File: src/rtl/seq_player.sv
// Taglist sequence player: fetches start/end/last entries from a synchronous
// RAM and steps a playback address through the selected sequence.
module seq_player #(
  parameter int ADDR_W  = 10,
  parameter int TAG_AW  = 7,
  parameter int RAM_LAT = 1,
  localparam int ENTRY_W = 2*ADDR_W+1
) (
  input  logic               clock_n,
  input  logic               reset,
  input  logic [ENTRY_W-1:0] data_in,
  input  logic               pb_seq_up,
  input  logic               pb_seq_dn,
  input  logic [1:0]         mode,
  input  logic               pause,
  output logic [TAG_AW-1:0]  ram_counter,
  output logic [ADDR_W-1:0]  addr,
  output logic               load,
  output logic               addr_inc,
  output logic               at_end,
  output logic               seq_wrap,
  output logic               done
);

  typedef enum logic [1:0] {
    S_FETCH, S_LOAD, S_PLAY, S_HOLD
  } state_t;

  localparam logic [1:0]        LAT_M1   = 2'(RAM_LAT-1);
  localparam logic [TAG_AW-1:0] IDX_ONE  = 1;
  localparam logic [ADDR_W-1:0] ADDR_ONE = 1;

  state_t              r_state, w_state_nx;
  logic [1:0]          r_cnt;
  logic [TAG_AW-1:0]   r_idx, w_idx_nx;
  logic [TAG_AW-1:0]   r_last_idx;
  logic                r_last_valid;
  logic [ADDR_W-1:0]   r_start, r_end;
  logic                r_last;
  logic [ADDR_W-1:0]   r_addr, w_addr_nx;
  logic                r_done, w_done_nx;
  logic                r_wrap, w_wrap_nx;
  logic                r_up1, r_up2, r_dn1, r_dn2;
  logic                r_pu, r_pd, w_pu_nx, w_pd_nx;
  logic                w_cap, w_inc, w_eq;
  logic                w_up_req, w_dn_req, w_go_up, w_go_dn;
  logic [ADDR_W-1:0]   w_start, w_end_raw, w_end_c;
  logic [TAG_AW-1:0]   w_up_idx, w_dn_idx;
  logic                w_up_wrap, w_dn_wrap;

  assign w_start   = data_in[2*ADDR_W:ADDR_W+1];
  assign w_end_raw = data_in[ADDR_W:1];
  // Malformed entries collapse to a single address
  assign w_end_c   = (w_end_raw < w_start) ? w_start : w_end_raw;

  assign w_up_req = r_up1 & ~r_up2 & ~(r_dn1 & ~r_dn2);
  assign w_dn_req = r_dn1 & ~r_dn2 & ~(r_up1 & ~r_up2);
  assign w_go_up  = w_up_req | (r_pu & ~w_dn_req);
  assign w_go_dn  = w_dn_req | (r_pd & ~w_up_req);
  assign w_eq     = (r_addr == r_end);

  always_comb begin
    w_up_idx  = r_idx + IDX_ONE;
    w_up_wrap = 1'b0;
    if (r_last || (&r_idx)) begin
      w_up_idx  = '0;
      w_up_wrap = 1'b1;
    end
    w_dn_idx  = r_idx - IDX_ONE;
    w_dn_wrap = 1'b0;
    if (r_idx == '0) begin
      w_dn_idx  = r_last_valid ? r_last_idx : '0;
      w_dn_wrap = r_last_valid;
    end
  end

  always_comb begin
    w_state_nx = r_state;
    w_idx_nx   = r_idx;
    w_addr_nx  = r_addr;
    w_done_nx  = r_done;
    w_wrap_nx  = 1'b0;
    w_pu_nx    = r_pu;
    w_pd_nx    = r_pd;
    w_cap      = 1'b0;
    w_inc      = 1'b0;
    unique case (r_state)
      S_FETCH, S_LOAD: begin
        if (w_up_req) begin
          w_pu_nx = 1'b1;
          w_pd_nx = 1'b0;
        end else if (w_dn_req) begin
          w_pu_nx = 1'b0;
          w_pd_nx = 1'b1;
        end
        if (r_state == S_LOAD) begin
          w_state_nx = pause ? S_HOLD : S_PLAY;
        end else if (r_cnt == LAT_M1) begin
          w_cap      = 1'b1;
          w_addr_nx  = w_start;
          w_state_nx = S_LOAD;
        end
      end
      S_PLAY, S_HOLD: begin
        w_pu_nx = 1'b0;
        w_pd_nx = 1'b0;
        if (w_go_up) begin
          w_idx_nx   = w_up_idx;
          w_wrap_nx  = w_up_wrap;
          w_done_nx  = 1'b0;
          w_state_nx = S_FETCH;
        end else if (w_go_dn) begin
          w_idx_nx   = w_dn_idx;
          w_wrap_nx  = w_dn_wrap;
          w_done_nx  = 1'b0;
          w_state_nx = S_FETCH;
        end else if (r_state == S_HOLD) begin
          if (!r_done && !pause) w_state_nx = S_PLAY;
        end else if (!pause) begin
          if (!w_eq) begin
            w_inc     = 1'b1;
            w_addr_nx = r_addr + ADDR_ONE;
          end else begin
            unique case (mode)
              2'b00: w_addr_nx = r_start;
              2'b01: begin
                w_state_nx = S_HOLD;
                w_done_nx  = 1'b1;
              end
              2'b10: begin
                w_idx_nx   = w_up_idx;
                w_wrap_nx  = w_up_wrap;
                w_state_nx = S_FETCH;
              end
              2'b11: begin
                if (r_last) begin
                  w_state_nx = S_HOLD;
                  w_done_nx  = 1'b1;
                end else begin
                  w_idx_nx   = w_up_idx;
                  w_wrap_nx  = w_up_wrap;
                  w_state_nx = S_FETCH;
                end
              end
            endcase
          end
        end
      end
    endcase
  end

  always_ff @(posedge clock_n) begin
    if (reset) begin
      r_state      <= S_FETCH;
      r_cnt        <= '0;
      r_idx        <= '0;
      r_last_idx   <= '0;
      r_last_valid <= 1'b0;
      r_start      <= '0;
      r_end        <= '0;
      r_last       <= 1'b0;
      r_addr       <= '0;
      r_done       <= 1'b0;
      r_wrap       <= 1'b0;
      r_up1        <= 1'b0;
      r_up2        <= 1'b0;
      r_dn1        <= 1'b0;
      r_dn2        <= 1'b0;
      r_pu         <= 1'b0;
      r_pd         <= 1'b0;
    end else begin
      r_state <= w_state_nx;
      r_cnt   <= (r_state == S_FETCH && w_state_nx == S_FETCH) ?
                 r_cnt + 2'd1 : 2'd0;
      r_idx   <= w_idx_nx;
      r_addr  <= w_addr_nx;
      r_done  <= w_done_nx;
      r_wrap  <= w_wrap_nx;
      r_pu    <= w_pu_nx;
      r_pd    <= w_pd_nx;
      r_up1   <= pb_seq_up;
      r_up2   <= r_up1;
      r_dn1   <= pb_seq_dn;
      r_dn2   <= r_dn1;
      if (w_cap) begin
        r_start <= w_start;
        r_end   <= w_end_c;
        r_last  <= data_in[0];
        if (data_in[0]) begin
          r_last_idx   <= r_idx;
          r_last_valid <= 1'b1;
        end
      end
    end
  end

  assign ram_counter = r_idx;
  assign addr        = r_addr;
  assign load        = (r_state == S_LOAD);
  assign at_end      = (r_state != S_FETCH) && w_eq;
  assign addr_inc    = w_inc;
  assign seq_wrap    = r_wrap;
  assign done        = r_done;

endmodule

File: config.mk
export PLATFORM = ihp-sg13g2
export DESIGN_NAME = seq_player
export DESIGN_NICKNAME = d
export VERILOG_FILES = /design/src/rtl/seq_player.sv
export SDC_FILE = /design/constraint.sdc
export NUM_CORES = 1
export LEC_CHECK = 0
export ABC_AREA = 1
export BUFFER_PORTS_ARGS = -buffer_cell sg13g2_buf_4
export CAP_MARGIN = 20
export CORE_AREA = 24 24 136 139
export DETAILED_ROUTE_END_ITERATION = 8
export DIE_AREA = 0 0 160 163
export GPL_TIMING_DRIVEN = 0
export PLACE_DENSITY = 0.77
export SLEW_MARGIN = 40
export SYNTH_ARGS = -nofsm -noshare
export SYNTH_HDL_FRONTEND = slang
export SYNTH_SLANG_ARGS = --single-unit
File: constraint.sdc
create_clock -name clock_n -period 1.25 [get_ports clock_n]
set_input_delay 0.0625 -clock clock_n [delete_from_list [all_inputs] [get_ports clock_n]]
set_output_delay 0.0625 -clock clock_n [all_outputs]
set_load 0.005 [all_outputs]
File: ihp-sg13g2_excerpts/config.mk
# Some lines of ihp-sg13g2/config.mk
# The design's config.mk overrides what is set with ?=.
export DONT_USE_CELLS += \
sg13g2_lgcp_1 \
sg13g2_sighold \
sg13g2_slgcp_1 \
sg13g2_dfrbp_2
export CORE_MARGIN ?= 17.5
export PLACE_DENSITY ?= 0.65
export MIN_ROUTING_LAYER    ?= Metal2
export MAX_ROUTING_LAYER    ?= Metal5
File: ihp-sg13g2_excerpts/tech.lef
# Some lines of ihp-sg13g2/lef/sg13g2_tech.lef
LAYER Metal2
  TYPE ROUTING ;
  DIRECTION VERTICAL ;
  PITCH 0.48 ;
  WIDTH 0.20 ;
END Metal2
LAYER Metal3
  TYPE ROUTING ;
  DIRECTION HORIZONTAL ;
  PITCH 0.42 ;
  WIDTH 0.20 ;
END Metal3
LAYER Metal4
  TYPE ROUTING ;
  DIRECTION VERTICAL ;
  PITCH 0.48 ;
  WIDTH 0.20 ;
END Metal4
LAYER Metal5
  TYPE ROUTING ;
  DIRECTION HORIZONTAL ;
  PITCH 0.42 ;
  WIDTH 0.20 ;
END Metal5
# Some lines of ihp-sg13g2/lef/sg13g2_stdcell.lef
SITE CoreSite
  CLASS CORE ;
  SIZE 0.48 BY 3.78 ;
END CoreSite
File: ihp-sg13g2_excerpts/setRC.tcl
# Some lines of ihp-sg13g2/setRC.tcl
# Resistance in kohm and capacitance in pF, per um of wire. Final timing uses extracted values instead.
set_layer_rc -layer Metal2 -resistance 2.53519E-03 -capacitance 1.69121E-04
set_layer_rc -layer Metal3 -resistance 1.54329E-03 -capacitance 1.82832E-04
set_layer_rc -layer Metal4 -resistance 6.31424E-04 -capacitance 1.66454E-04
set_layer_rc -layer Metal5 -resistance 6.84051E-04 -capacitance 8.57431E-05
set_wire_rc -signal -resistance 2.07259E-03 -capacitance 1.73072E-04
set_wire_rc -clock -resistance 2.48603E-03 -capacitance 1.44812E-04
File: ihp-sg13g2_excerpts/cells.lib
/* Excerpt of the cell library that the flow read, with its values unchanged. It holds, for a
   selection of cell families, the type with the most instances after synthesis of the first run.
   Some cells of the worst setup path after synthesis of the first run are included. Delay tables
   are given for some arcs of that path. Other cells, attributes and tables are omitted. */
/* ihp-sg13g2/lib/sg13g2_stdcell_typ_1p20V_25C.lib */
library (sg13g2_stdcell_typ_1p20V_25C) {
  delay_model : table_lookup;
  capacitive_load_unit (1,pf);
  leakage_power_unit : "1pW";
  time_unit : "1ns";
  voltage_unit : "1V";
  nom_temperature : 25;
  nom_voltage : 1.2;
  operating_conditions (sg13g2_stdcell_typ_1p20V_25C) {
    process : 1;
    temperature : 25;
    voltage : 1.2;
  }
  lu_table_template (TIMING_DELAY_7x7ds1) {
    variable_1 : input_net_transition;
    variable_2 : total_output_net_capacitance;
  }
  cell (sg13g2_a21oi_1) {
    area : 9.072;
    cell_leakage_power : 114.477;
    pin (Y) {
      direction : "output";
      function : "!((A1*A2)+B1)";
    }
    pin (A1) {
      direction : "input";
      capacitance : 0.00301392;
    }
    pin (A2) {
      direction : "input";
      capacitance : 0.00304949;
    }
    pin (B1) {
      direction : "input";
      capacitance : 0.00287829;
    }
  }
  cell (sg13g2_dfrbpq_1) {
    area : 48.9888;
    cell_leakage_power : 510.516;
    pin (Q) {
      direction : "output";
      function : "IQ";
    }
    pin (CLK) {
      direction : "input";
      capacitance : 0.00276968;
    }
    pin (D) {
      direction : "input";
      capacitance : 0.00141962;
    }
    pin (RESET_B) {
      direction : "input";
      capacitance : 0.00508666;
    }
    ff (IQ,IQN) {
      clear : "RESET_B'";
      clocked_on : "CLK";
      next_state : "D";
    }
  }
  cell (sg13g2_nand2_1) {
    area : 7.2576;
    cell_leakage_power : 81.2456;
    pin (Y) {
      direction : "output";
      function : "!(A*B)";
    }
    pin (A) {
      direction : "input";
      capacitance : 0.00288593;
    }
    pin (B) {
      direction : "input";
      capacitance : 0.00297812;
    }
  }
  cell (sg13g2_nand2_2) {
    area : 10.8864;
    pin (Y) {
      direction : "output";
      function : "!(A*B)";
      timing () {
        related_pin : "A";
        timing_sense : negative_unate;
        timing_type : combinational;
        cell_rise (TIMING_DELAY_7x7ds1) {
          index_1 ("0.0186, 0.0966, 0.174, 0.3294, 0.6408, 1.263, 2.5074");
          index_2 ("0.001, 0.0468, 0.078, 0.1296, 0.216, 0.36, 0.6");
          values ( \
            "0.0204448, 0.0866931, 0.130066, 0.201709, 0.321519, 0.521535, 0.854174", \
            "0.0389719, 0.129352, 0.17423, 0.246253, 0.366263, 0.566894, 0.898911", \
            "0.0479238, 0.162963, 0.213153, 0.287989, 0.408361, 0.608127, 0.94122", \
            "0.0586559, 0.215349, 0.278572, 0.365618, 0.493871, 0.696396, 1.0294", \
            "0.0700427, 0.290943, 0.376267, 0.490198, 0.644725, 0.866484, 1.20814", \
            "0.0791267, 0.387389, 0.510154, 0.665455, 0.870482, 1.14542, 1.53377", \
            "0.0791996, 0.503868, 0.678895, 0.90381, 1.19155, 1.56492, 2.05927" \
          );
        }
      }
    }
    pin (A) {
      direction : "input";
      capacitance : 0.00559162;
    }
    pin (B) {
      direction : "input";
      capacitance : 0.00571313;
    }
  }
  cell (sg13g2_nor3_2) {
    area : 16.3296;
    pin (Y) {
      direction : "output";
      function : "!(A+B+C)";
      timing () {
        related_pin : "C";
        timing_sense : negative_unate;
        timing_type : combinational;
        cell_rise (TIMING_DELAY_7x7ds1) {
          index_1 ("0.0186, 0.0966, 0.174, 0.3294, 0.6408, 1.263, 2.5074");
          index_2 ("0.001, 0.0468, 0.078, 0.1296, 0.216, 0.36, 0.6");
          values ( \
            "0.0462979, 0.253526, 0.390759, 0.617562, 0.997037, 1.62928, 2.68308", \
            "0.0695274, 0.282839, 0.420789, 0.648393, 1.02916, 1.66096, 2.71514", \
            "0.0837911, 0.313448, 0.451341, 0.678827, 1.05892, 1.69223, 2.74592", \
            "0.103388, 0.372808, 0.514885, 0.74282, 1.1224, 1.75539, 2.80949", \
            "0.131708, 0.469908, 0.631673, 0.872589, 1.25616, 1.88833, 2.94145", \
            "0.171893, 0.606864, 0.806901, 1.08925, 1.50625, 2.1514, 3.20189", \
            "0.229713, 0.794729, 1.05377, 1.40776, 1.91268, 2.63493, 3.73142" \
          );
        }
      }
    }
    pin (A) {
      direction : "input";
      capacitance : 0.00575969;
    }
    pin (B) {
      direction : "input";
      capacitance : 0.0057518;
    }
    pin (C) {
      direction : "input";
      capacitance : 0.00557185;
    }
  }
  cell (sg13g2_o21ai_1) {
    area : 9.072;
    pin (Y) {
      direction : "output";
      function : "!((A1+A2)*B1)";
      timing () {
        related_pin : "A2";
        timing_sense : negative_unate;
        timing_type : combinational;
        cell_rise (TIMING_DELAY_7x7ds1) {
          index_1 ("0.0186, 0.0966, 0.174, 0.3294, 0.6408, 1.263, 2.5074");
          index_2 ("0.001, 0.0234, 0.039, 0.0648, 0.108, 0.18, 0.3");
          values ( \
            "0.0584838, 0.216364, 0.323736, 0.501108, 0.797254, 1.29094, 2.11355", \
            "0.0878974, 0.251992, 0.359716, 0.537206, 0.834034, 1.32767, 2.1505", \
            "0.108542, 0.286795, 0.394957, 0.572486, 0.869307, 1.3633, 2.186", \
            "0.138326, 0.351492, 0.466028, 0.646014, 0.942668, 1.43697, 2.25916", \
            "0.182284, 0.454787, 0.590403, 0.787454, 1.09313, 1.58775, 2.4096", \
            "0.246029, 0.602823, 0.773941, 1.01491, 1.36082, 1.8818, 2.7062", \
            "0.341258, 0.812032, 1.03885, 1.34698, 1.78162, 2.39048, 3.28783" \
          );
        }
      }
    }
    pin (A1) {
      direction : "input";
      capacitance : 0.00337155;
    }
    pin (A2) {
      direction : "input";
      capacitance : 0.0033406;
    }
    pin (B1) {
      direction : "input";
      capacitance : 0.00320963;
    }
  }
}
; Word-level counts from Yosys, hierarchy flattened
; Cells that the tools add are included.
; W data, S select, Z words.
[op_classes]
n_addsub = 4
order_cmp = 1
n_eq_ne = 19
muxes = 63
bitwise_logic = 16
reduce_logical = 24
[ops]
columns = op, count
row1 = $mux W10, 9
row2 = $mux W7, 9
row3 = $mux W1, 28
row4 = $pmux W10 S2, 1
row5 = $mux W2, 9
row6 = $pmux W7 S2, 1
row7 = $reduce_and A7 Y1, 2
row8 = $ne A2 B2 Y1 const B, 6
row9 = $reduce_and A6 Y1, 2
row10 = $add A10 B1 Y10 const B, 1
row11 = $eq A10 B10 Y1, 1
row12 = $lt A10 B10 Y1, 1
row13 = $ne A3 B3 Y1 const B, 3
row14 = $eq A2 B2 Y1 const B, 4
row15 = $logic_not A2 Y1, 4
row16 = $ne A4 B4 Y1 const B, 2
row17 = $not A1 Y1, 8
row18 = $pmux W1 S2, 4
row19 = $reduce_bool A4 Y1, 2
row20 = $reduce_or A2 Y1, 4
row21 = $add A7 B1 Y7 const B, 1
row22 = $logic_not A7 Y1, 1
row23 = $sub A7 B1 Y7 const B, 1
row24 = $and A1 B1 Y1, 6
row25 = other kinds (12), 17
[totals]
reg_bits = 58
input_bits = 28
output_inout_bits = 22
word_cells = 144

; Logic depth before layout (Yosys ltp)
; Gate-level depths: netlist of the first run.
[logic_depth]
word_depth = 14
ltp_mapped = 15
depth_no_buf = 14

; Least setup slack after synthesis of the first run
; OpenSTA, ideal clock, no wires.
[synth_path]
path_type = register to register
start = register r_addr[0] (netlist: addr[0])
end = register r_idx[2] (netlist: ram_counter[2])
setup_ps = 119
arrival_time_ps = 1139
required_ps = 1131
path_slack_ps = -7
stages_incl_launch_ff = 12
path_buffers = 2
synth_period_minus_slack_ps = 1257
cell_sequence = dfrbpq_1 > xnor2_1 > nand3_1 > nor3_2 > nand2_1 > buf_4 > o21ai_1 > nand3_1 > nand2_2 > buf_8 > nand2_1 > nor2b_1
[synth_between]
elab_chain_len = 3
[synth_lines]
columns = item, line
row1 = from (decl), 40  ; logic [ADDR_W-1:0] r_addr, w_addr_nx;
row2 = from (signal assigned), 176  ; r_addr <= w_addr_nx;
row3 = $eq A10 B10 Y1, 60  ; assign w_eq = (r_addr == r_end);
row4 = $reduce_bool A3 Y1 (no line), n/a
row5 = $reduce_and A6 Y1 (no line), n/a
row6 = to (signal assigned), 175  ; r_idx <= w_idx_nx;
row7 = to (decl), 35  ; logic [TAG_AW-1:0] r_idx, w_idx_nx;
; Every way passes these cells.
; A chain may end at the register's enable or synchronous reset.

; Worst setup path after layout of the first run
[layout_path]
start = register r_addr[9] (netlist: addr[9])
end = register r_addr[3] (netlist: addr[3])
[layout_between]
elab_chain_len = 7
elab_cells_between_ends = 9
cone_classes = eq/ne: 2 / mux: 6 / reduce/logical: 1
[layout_lines]
columns = item, line
row1 = $eq A10 B10 Y1 (*), 60
row2 = $mux W10, 120  ; if (!w_eq) begin
row3 = $mux W10, 119  ; end else if (!pause) begin
row4 = $mux W10, 117  ; end else if (r_state == S_HOLD) begin
row5 = $mux W10, 112  ; end else if (w_go_dn) begin
row6 = $mux W10, 107  ; if (w_go_up) begin
row7 = $pmux W10 S2, 87  ; unique case (r_state)
; Every way passes the cells marked *; elsewhere a longest branch is shown, timed or not. The select of a mux whose other input is x is not followed.

; Cells and area after synthesis of the first run, for the excerpt's cell types
[synth_cell_usage]
columns = cell, count, total_area_um2
row1 = a21oi_1, 65, 589.7
row2 = nand2_1, 64, 464.5
row3 = dfrbpq_1, 58, 2841.4
row4 = o21ai_1, 53, 480.8
row5 = nand2_2, 12, 130.6
row6 = nor3_2, 4, 65.3
row7 = other types (26), 208, 1926.5
row8 = all cells, 464, 6498.8

; Worst setup path after synthesis of the first run, arc by arc
; OpenSTA, ideal clock, no wires.
[synth_path_start]
path_type = register to register
launch_clk_at_ns = 0.0000
[synth_path_arcs]
columns = cell, pins, edges, in_slew_ns, output_load_pF, cell_delay_ns, t_out_ns
row1 = dfrbpq_1, CLK to Q, rise to rise, 0.0000, 0.0230, 0.2114, 0.2114
row2 = xnor2_1, A to Y, rise to rise, 0.1018, 0.0029, 0.1112, 0.3227
row3 = nand3_1, A to Y, rise to fall, 0.0617, 0.0054, 0.0860, 0.4087
row4 = nor3_2, C to Y, fall to rise, 0.0754, 0.0031, 0.0729, 0.4816
row5 = nand2_1, B to Y, rise to fall, 0.0653, 0.0036, 0.0612, 0.5428
row6 = buf_4, A to X, fall to fall, 0.0411, 0.0349, 0.0969, 0.6397
row7 = o21ai_1, A2 to Y, fall to rise, 0.0416, 0.0058, 0.1016, 0.7413
row8 = nand3_1, A to Y, rise to fall, 0.0964, 0.0083, 0.1178, 0.8590
row9 = nand2_2, A to Y, fall to rise, 0.1045, 0.0180, 0.0744, 0.9334
row10 = buf_8, A to X, rise to rise, 0.0610, 0.0361, 0.0903, 1.0237
row11 = nand2_1, B to Y, rise to fall, 0.0331, 0.0022, 0.0449, 1.0686
row12 = nor2b_1, B_N to Y, fall to fall, 0.0422, 0.0014, 0.0701, 1.1386
[synth_path_end]
arrival_time_ns = 1.1386
required_ns = 1.1312
path_slack_ns = -0.0074

==> results of run 1 <==
## area by class of cell
cell class	count	area, µm²
inverters	58	383
plain buffers	21	334
fillers	498	2730
repair buffers	140	1910
tie cells	58	421
multi-input cells	326	3130
flip-flops and latches	58	2870
clock inverters	6	32.7
clock buffers	25	450
## placed cells by master, fill, tap and decap left out, types with 25 or more instances in the layout
cell type / count
buf_1: 58
a21oi_1: 58
tiehi: 58
nand2_1: 56
buf_4: 54
o21ai_1: 53
inv_1: 52
dfrbpq_1: 43
nand3_1: 32
buf_8: 29
dlygate4sd3_1: 25
## timing repair
action | in CTS | in global routing
pin swaps | 17 | 19
endpoints found under the hold margin | 32 | 5
setup buffers | 32 | 19
setup endpoints to repair | 49 | 49
hold buffers | 24 | 3
gates resized for setup | 54 | 43
## final timing paths
kind	start	depth (start not counted)	endpoint	slack, ns
worst max-delay path	addr[9]	13	addr[3]	-0.30
worst min-delay path	data_in[5]	5	r_end[4]	0.02
worst max register to register	addr[9]	13	addr[3]	-0.30
worst min register to register	r_cnt[0]	1	r_cnt[0]	0.26
## registers in the layout (all words and copies together), names as in the netlist, 2 cells and up
register,cells
r_end,10
addr,10
ram_counter,7
r_state,2
r_last_idx,7
r_start,10
r_cnt,2
## worst register-to-register path, delay by kind of cell (launching register included)
kind            cells  stage delay [ns]
flops               1             0.22
simple gates        6             0.57
xor+xnor            1             0.13
compound gates      2             0.19
buf+inv             4             0.33
## routing by layer
metal	up-vias	wire, µm
Metal1	1981	-
Metal2	1851	9180
Metal5	-	10
Metal3	257	6030
Metal4	5	1770
## power by group
part           total, µW  internal (µW)  switching, µW
registers           3690           3370            317
clock network       1640           1050            588
logic               4000           2010           1990
## kinds of logic after synthesis
logic type | Yosys count | share of synthesized area
AO/OA/AOI/OAI | 135 | 0.196
XOR/XNOR | 14 | 0.0313
buffers and inverters | 79 | 0.0952
flip-flops | 58 | 0.437
other | 1 | 0.00112
AND/OR/NAND/NOR | 177 | 0.239
## stage by stage
| stage | utilization | instance area [µm²] | total power (µW) |
|---|---|---|---|
| finish | 0.777 | 9530 | 9320 |
| global placement | 0.621 | 7620 | 6230 |
| global route | 0.777 | 9530 | 9770 |
| CTS | 0.750 | 9190 | 8850 |
| floorplan | - | 6920 | 5470 |
| detailed placement | 0.634 | 7770 | 6440 |
==> results.yml, run 1 <==
hold_path:
  min_path_type: "in -> reg"
setup_path:
  path_class: "reg -> reg"
  path_buf_inv: 4
  cp_data_arrival_time_ns: 1.76
  critPathMaxStageDelay_ns: 0.22
  cp.required_ns: 1.47
  start_kind: "flop"
  cpMostUsedCell: "nand2_2"
  cp_slowest_cell: "dfrbpq_2"
  crit_family: "simple AND/OR/NAND/NOR gates"
  worstPathMaxFanout: 6
  setup.worst_path.end_class: "flop"
  crit_chain: "xnor2_1 -> nand3_1 -> nor3_2 -> nand2_2 -> buf_8 -> buf_16 -> nand2_2 -> nand3b_1 -> nand2_2 -> inv_8 -> buf_1 -> o21ai_1 -> a21oi_2"
timing:
  setup_ws_ns: -0.298
  finalCritPeriodShare: 1.24
  fin_skew_ns: 0.00623
  fin_setup_tns_ns: -5.72
  max_freq_ghz: 0.646
  tightestPinTransition_ns: 0.272
  setup_viol: 26
  holdWs_ns: 0.0178
  slew_headroom: 0.891
  final_hold_viol_count: 0
  drv_slew: 0
  drv_fanout: 1
  rsz0062_at_grt: "true"
  post-route-min-period_ns: 1.55
drt:
  drt_iter0_markers: 345
  firstDrtPassIters: 5
  routedWlPerCell_um: 24.5
  num_vias: 4094
  drt-total-wl_um: 17000
  drc: 0
  viasPerCell: 5.92
  drt.antenna.violating_nets: 0
die:
  coreArea_mm2: 0.0123
  initial_core_util: 0.530
  die_y_um: 163
  n_tap_cell: 0
  rows: 29
  die_w_um: 160
  dieArea_mm2: 0.0261
  ios: 50
final_layout:
  drive_gt1_frac: 0.262
  final_net_count: 708
  syn_to_final_growth_pct: 46.6
  final_cells: 692
  diodes: 0
synthesis:
  synth.largest_area_cell: "dfrbpq_1"
  synth_area_leaders: "dfrbpq_1 (44%), a21oi_1 (9.1%), o21ai_1 (7.4%)"
  yosysUniqueCellTypes: 32
  yosys_warnings: 1
  synth-seq-area-share: 0.437
  yosys-top-cells-count: "a21oi_1 (65), nand2_1 (64), dfrbpq_1 (58)"
  yosysMostFrequentCell: "a21oi_1"
  synth_area_mm2: 0.00650
  syn_inst: 464
  yosysTopAreaCellShare: 0.437
  syn_avg_cell_area_um2: 14.0
  synth_flop_cell: "dfrbpq_1"
  synth-seq-cells: 58
global_routing:
  grt_max_degree: 17
  globalRouteOverflowTotal: 0
  use_metal3: 0.112
  grtUsagemetal2: 0.245
  grt_pass1_wl_um: 25400
  grt_pass1_vias: 3816
  busiest_layer: "Metal2"
  grt_use_total: 0.0864
  grtUsagemetal4: 0.00734
  antenna_found_initial: 0
clocking:
  cts_htree_levels: 4
  root_buffer: "buf_4"
  insertion_delay_ns: 0.33
  clk_pin_slew_ns: 0.03
  cts_tree: "done"
  cts-buffers-inserted: 17
  cts_max_path_buffers: 2
  clock-sinks: 58
placement:
  hpwlAfterDp_um: 11700
  dp_slack_ns: -0.568
  place_inst: 590
  gp_congestion: 0.480
  numPortBuffers: 48
run_status:
  violations: "max-fanout violations, negative setup slack"
  status: "finished, violations left"
job:
  cap_violations: 0
pwr:
  power.density_mw_per_mm2: 978
  vdd_drop_max_uv: 11600
  power.leakage_uw: 0.259
Note: power is estimated with default switching activity, not from simulation.
==> run 2: changes to the inputs <==
CORE_AREA = 24 24 130 133   (was 24 24 136 139)
DIE_AREA = 0 0 154 157   (was 0 0 160 163)
PLACE_DENSITY = 0.82   (was 0.77)
clock period = 1.7 ns   (was 1.25 ns; I/O delays follow)
==> run 2 against run 1 <==
The flow finishes with violations (max-fanout violations). Combinational power down 44%. Register-to-register slack better by 0.37 ns. Core utilization down 0.24 points. Maximum frequency down 5.1%. Die area down 7.3%. Via count down 6.8%. Worst hold slack worse by 0.00083 ns. Non-clock buffer count down 40. Cell area down 9.1%. Highest routed layer unchanged.
==> results.yml, run 2 (synthesized netlist as in run 1, its figures left out) <==
clocking:
  cts_htree_levels: 4
  cts_tree: "done"
  insertion_delay_ns: 0.34
  cts-buffers-inserted: 17
  clock-sinks: 58
  root_buffer: "buf_4"
  clk_pin_slew_ns: 0.03
  cts_max_path_buffers: 2
timing:
  slew_headroom: 0.908
  drv_slew: 0
  drv_fanout: 1
  setup_ws_ns: 0.0690
  rsz0062_at_grt: "true"
  post-route-min-period_ns: 1.63
  setup_viol: 0
  holdWs_ns: 0.0170
  fin_skew_ns: 0.00891
  final_hold_viol_count: 0
  max_freq_ghz: 0.613
  finalCritPeriodShare: 0.959
  tightestPinTransition_ns: 0.231
setup_path:
  setup.worst_path.end_class: "flop"
  worstPathMaxFanout: 8
  start_kind: "flop"
  path_class: "reg -> reg"
  crit_chain: "xnor2_1 -> nand3_1 -> nor3_2 -> nand2_2 -> buf_8 -> buf_16 -> o21ai_1 -> buf_1 -> buf_2 -> buf_2 -> buf_1 -> nand3_1 -> o21ai_1 -> a21oi_2"
  cp_slowest_cell: "dfrbpq_1"
  cp_data_arrival_time_ns: 1.84
  path_buf_inv: 6
  critPathMaxStageDelay_ns: 0.24
  cp.required_ns: 1.91
  crit_family: "buffers and inverters"
global_routing:
  globalRouteOverflowTotal: 0
  busiest_layer: "Metal2"
  grt_pass1_wl_um: 23300
  grt_use_total: 0.0868
  use_metal3: 0.122
  grt_pass1_vias: 3627
  antenna_found_initial: 0
  grtUsagemetal2: 0.236
  grt_max_degree: 17
  grtUsagemetal4: 0.00482
drt:
  drc: 0
  firstDrtPassIters: 4
  drt_iter0_markers: 338
  wl_metal4_um: 1100
  routedWlPerCell_um: 23.2
  wl_metal2_um: 7830
  drt.antenna.violating_nets: 0
  dr_wl_metal3_um: 6000
  num_vias: 3816
  viasPerCell: 5.93
  drt-total-wl_um: 14900
final_layout:
  drive_gt1_frac: 0.208
  final_net_count: 668
  post-route-cell-area_mm2: 0.00866
  fill_cells: 499
  mostFrequentLayoutCells: "a21oi_1 (64), nand2_1 (63), tiehi (58)"
  layout_commonest_cell: "a21oi_1"
  final_cells: 644
  syn_to_final_growth_pct: 33.3
  diodes: 0
placement:
  gp_congestion: 0.485
  place_inst: 590
  numPortBuffers: 48
  hpwlAfterDp_um: 11400
  dpl_cell_area_mm2: 0.00776
  dp_slack_ns: -0.206
die:
  die_y_um: 157
  die_w_um: 154
  rows: 28
  ios: 50
  initial_core_util: 0.581
  dieArea_mm2: 0.0242
  coreArea_mm2: 0.0112
  n_tap_cell: 0
job:
  cap_violations: 0
pwr:
  vdd_drop_max_uv: 9880
  power.leakage_uw: 0.221
  power.density_mw_per_mm2: 699
  p_sw_frac: 0.309
  combPwrFrac: 0.370
  p_sw_uw: 1870
  seqPwrFrac: 0.444
  power.internal_uw: 4180
  p_clk_frac: 0.186
run_status:
  violations: "max-fanout violations"
  status: "finished, violations left"
hold_path:
  min_path_type: "in -> reg"
## run 2: cell types whose count changed in the layout (fill, tap and decap cells not counted), moves of 5 or more
cell / delta
nand2_1: +7
a21oi_2: -6
buf_1: -17
buf_8: -9
dlygate4sd3_1: -12
buf_2: -5
nand2_2: -7
dfrbpq_2: -7
dfrbpq_1: +7
a21oi_1: +6
## run 2: per-layer routing
layer	part of all wire	up-vias
Metal2	0.52	1697
Metal3	0.40	226
Metal5	0.00020	-
Metal4	0.074	2
Metal1	-	1891
## run 2: repair_timing
action,CTS,global route
gates cloned,0,0
hold buffers,13,0
setup buffers,12,9
pin swaps,3,7
endpoints found under the hold margin,20,0
gates resized for setup,10,19
endpoints found under the setup margin,17,33
## run 2: area by class of cell
type                       instances  area [µm²]  share of cell area
buffer                            21         276              0.0318
clock buffer                      17         392              0.0452
clock inverter                     6        32.7             0.00377
inverter                          58         354              0.0408
multi-input combinational        326        3040               0.351
sequential                        58        2860               0.330
tie                               58         421              0.0486
timing repair buffer             100        1290               0.149
## run 2: worst register-to-register path, stage delays in order (launching register included)
cell      delay, ns
dfrbpq_1       0.24
xnor2_1        0.13
nand3_1        0.11
nor3_2         0.10
nand2_2        0.08
buf_8          0.09
buf_16         0.08
o21ai_1        0.11
buf_1          0.10
buf_2          0.07
buf_2          0.07
buf_1          0.06
nand3_1        0.09
o21ai_1        0.14
a21oi_2        0.05
## run 2: path summary, 6_finish.rpt
check	from	end	slack [ns]	depth (start not counted)
max	addr[9]	done	0.07	14
max reg2reg	addr[9]	done	0.07	14
min	data_in[3]	r_end[2]	0.02	5
min reg2reg	r_cnt[0]	r_cnt[0]	0.26	1
## run 2: power by group through the flow
stage / combinational [µW] / clock [µW] / sequential (µW)
finish: 2240 / 1130 / 2690
CTS: 2080 / 1140 / 2700
floorplan: 1370 / 0 / 2640
detailed placement: 2010 / 0 / 2700
global placement: 1860 / 0 / 2690
global route: 2450 / 1220 / 2720
## run 2: metrics by stage
step                      power (µW)   util  setup TNS (ns)
after floorplan                 4010      -               0
after global placement          4550  0.681               0
after detailed placement        4710  0.694           -1.73
after CTS                       5920  0.761               0
after global routing            6390  0.775         -0.0233
final                           6050  0.775               0
==> run 3: changes to the inputs <==
RECOVER_POWER = 50   (was default)
==> run 3 against run 2 <==
The flow still finishes with violations (max-fanout violations). Core utilization hardly changed. Worst setup slack better by 0.025 ns. Register-to-register slack better by 0.03 ns. Non-clock buffer count stayed put. Global-route usage stayed put. Via count is 0.18% lower.
==> results.yml, run 3 (synthesized netlist as in run 1, its figures left out) <==
timing:
  drv_slew: 0
  tightestPinTransition_ns: 0.253
  finalCritPeriodShare: 0.944
  drv_fanout: 1
  fin_setup_tns_ns: 0
  fin_skew_ns: 0.00881
  max_freq_ghz: 0.623
  setup_viol: 0
  final_hold_viol_count: 0
  rsz0062_at_grt: "true"
  slew_headroom: 0.899
  post-route-min-period_ns: 1.61
  setup_ws_ns: 0.0945
clocking:
  root_buffer: "buf_4"
  cts_max_path_buffers: 2
  insertion_delay_ns: 0.34
  clock-sinks: 58
  cts_htree_levels: 4
  cts_tree: "done"
  clk_pin_slew_ns: 0.03
  cts-buffers-inserted: 17
final_layout:
  final_net_count: 668
  mostFrequentLayoutCells: "a21oi_1 (64), nand2_1 (63), tiehi (58)"
  drive_gt1_frac: 0.183
  final_cells: 644
  layout_commonest_cell: "a21oi_1"
  diodes: 0
  syn_to_final_growth_pct: 33.2
  postLayoutCoreUtil: 0.775
global_routing:
  globalRouteOverflowTotal: 0
  grt_pass1_vias: 3627
  grt_pass1_wl_um: 23300
  grt_use_total: 0.0868
  grt_max_degree: 17
  antenna_found_initial: 0
pwr:
  total_power_uw: 6030
  vdd_drop_max_uv: 9860
  power.leakage_uw: 0.219
  power.density_mw_per_mm2: 696
drt:
  drt-total-wl_um: 14900
  drt_iter0_markers: 408
  num_vias: 3809
  drt.antenna.violating_nets: 0
  drc: 0
  routedWlPerCell_um: 23.2
  viasPerCell: 5.91
  firstDrtPassIters: 5
setup_path:
  cp_slowest_cell: "dfrbpq_1"
  cp.required_ns: 1.91
  start_kind: "flop"
  crit_start: "addr[9]"
  crit_cells: 14
  r2r_end: "done"
  reg2regPathDepth: 14
  endpoint: "done"
  crit_chain: "xnor2_1 -> nand3_1 -> nor3_2 -> nand2_2 -> buf_8 -> buf_16 -> o21ai_1 -> buf_1 -> buf_2 -> buf_2 -> buf_1 -> nand3_1 -> o21ai_1 -> a21oi_2"
  critPathMaxStageDelay_ns: 0.23
  path_buf_inv: 6
  reg2reg_setup_slack_ns: 0.09
  r2r-start: "addr[9]"
  setup.worst_path.end_class: "flop"
  crit_family: "buffers and inverters"
  worstPathMaxFanout: 8
  path_class: "reg -> reg"
  cp_data_arrival_time_ns: 1.82
die:
  initial_core_util: 0.581
  dieArea_mm2: 0.0242
  ios: 50
  die_y_um: 157
  coreArea_mm2: 0.0112
  rows: 28
  die_w_um: 154
  n_tap_cell: 0
hold_path:
  min_path_type: "in -> reg"
placement:
  dp_slack_ns: -0.206
  gp_congestion: 0.485
  hpwlAfterDp_um: 11400
  numPortBuffers: 48
  place_inst: 590
run_status:
  status: "finished, violations left"
  violations: "max-fanout violations"
job:
  cap_violations: 0
## run 3: how the worst min path moves through the flow
stage                          start  endpoint  cells after the start  slack (ns)
after floorplan            pb_seq_dn     r_dn1                      1        0.18
after global placement     pb_seq_dn     r_dn1                      2        0.24
after detailed placement   pb_seq_up     r_up1                      2        0.24
after CTS                 data_in[2]  r_end[1]                      5       0.008
after global routing      data_in[3]  r_end[2]                      5       0.004
final                     data_in[3]  r_end[2]                      5        0.02
## run 3: stage by stage
stage | hold WS [ns] | area, µm²
2_1_floorplan | 0.175 | 6910
3_3_place_gp | 0.239 | 7610
3_5_place_dp | 0.241 | 7760
4_1_cts | 0.00816 | 8500
5_1_grt | 0.00384 | 8660
6_report | 0.0161 | 8660
## run 3: layout make-up
cell class                      count  area, µm²
Multi-Input combinational cell    326       3040
Sequential cell                    58       2860
Clock inverter                      6       32.7
Tie cell                           58        421
Timing Repair Buffer              100       1290
Inverter                           58        354
Clock buffer                       17        392
Fill cell                         500       2520
Buffer                             21        276
## run 3: worst reg2reg max path: stages (launching register included)
cell and delay [ns]:
dfrbpq_1 0.23, xnor2_1 0.13, nand3_1 0.11, nor3_2 0.10, nand2_2 0.08, buf_8 0.09, buf_16 0.08, o21ai_1 0.10
buf_1 0.09, buf_2 0.07, buf_2 0.07, buf_1 0.06, nand3_1 0.09, o21ai_1 0.14, a21oi_2 0.05
## run 3: layer usage
layer	routed length [µm]	track usage
Metal2	7740	0.236
Metal5	15	0
Metal3	5990	0.122
Metal4	1180	0.00482
## run 3: timing repair
| item | 4_1_cts | 5_1_grt |
|---|---|---|
| setup buffers | 12 | 9 |
| pin swaps | 3 | 7 |
| gates cloned | 0 | 0 |
| hold buffers | 13 | 0 |
| gates resized for setup | 10 | 19 |
| hold endpoints to repair | 20 | 0 |
| setup endpoints to repair | 17 | 33 |
## run 3: power breakdown
part | switching, µW | internal, µW
combinational | 1240 | 980
sequential | 213 | 2470
clock | 409 | 719
total | 1860 | 4170
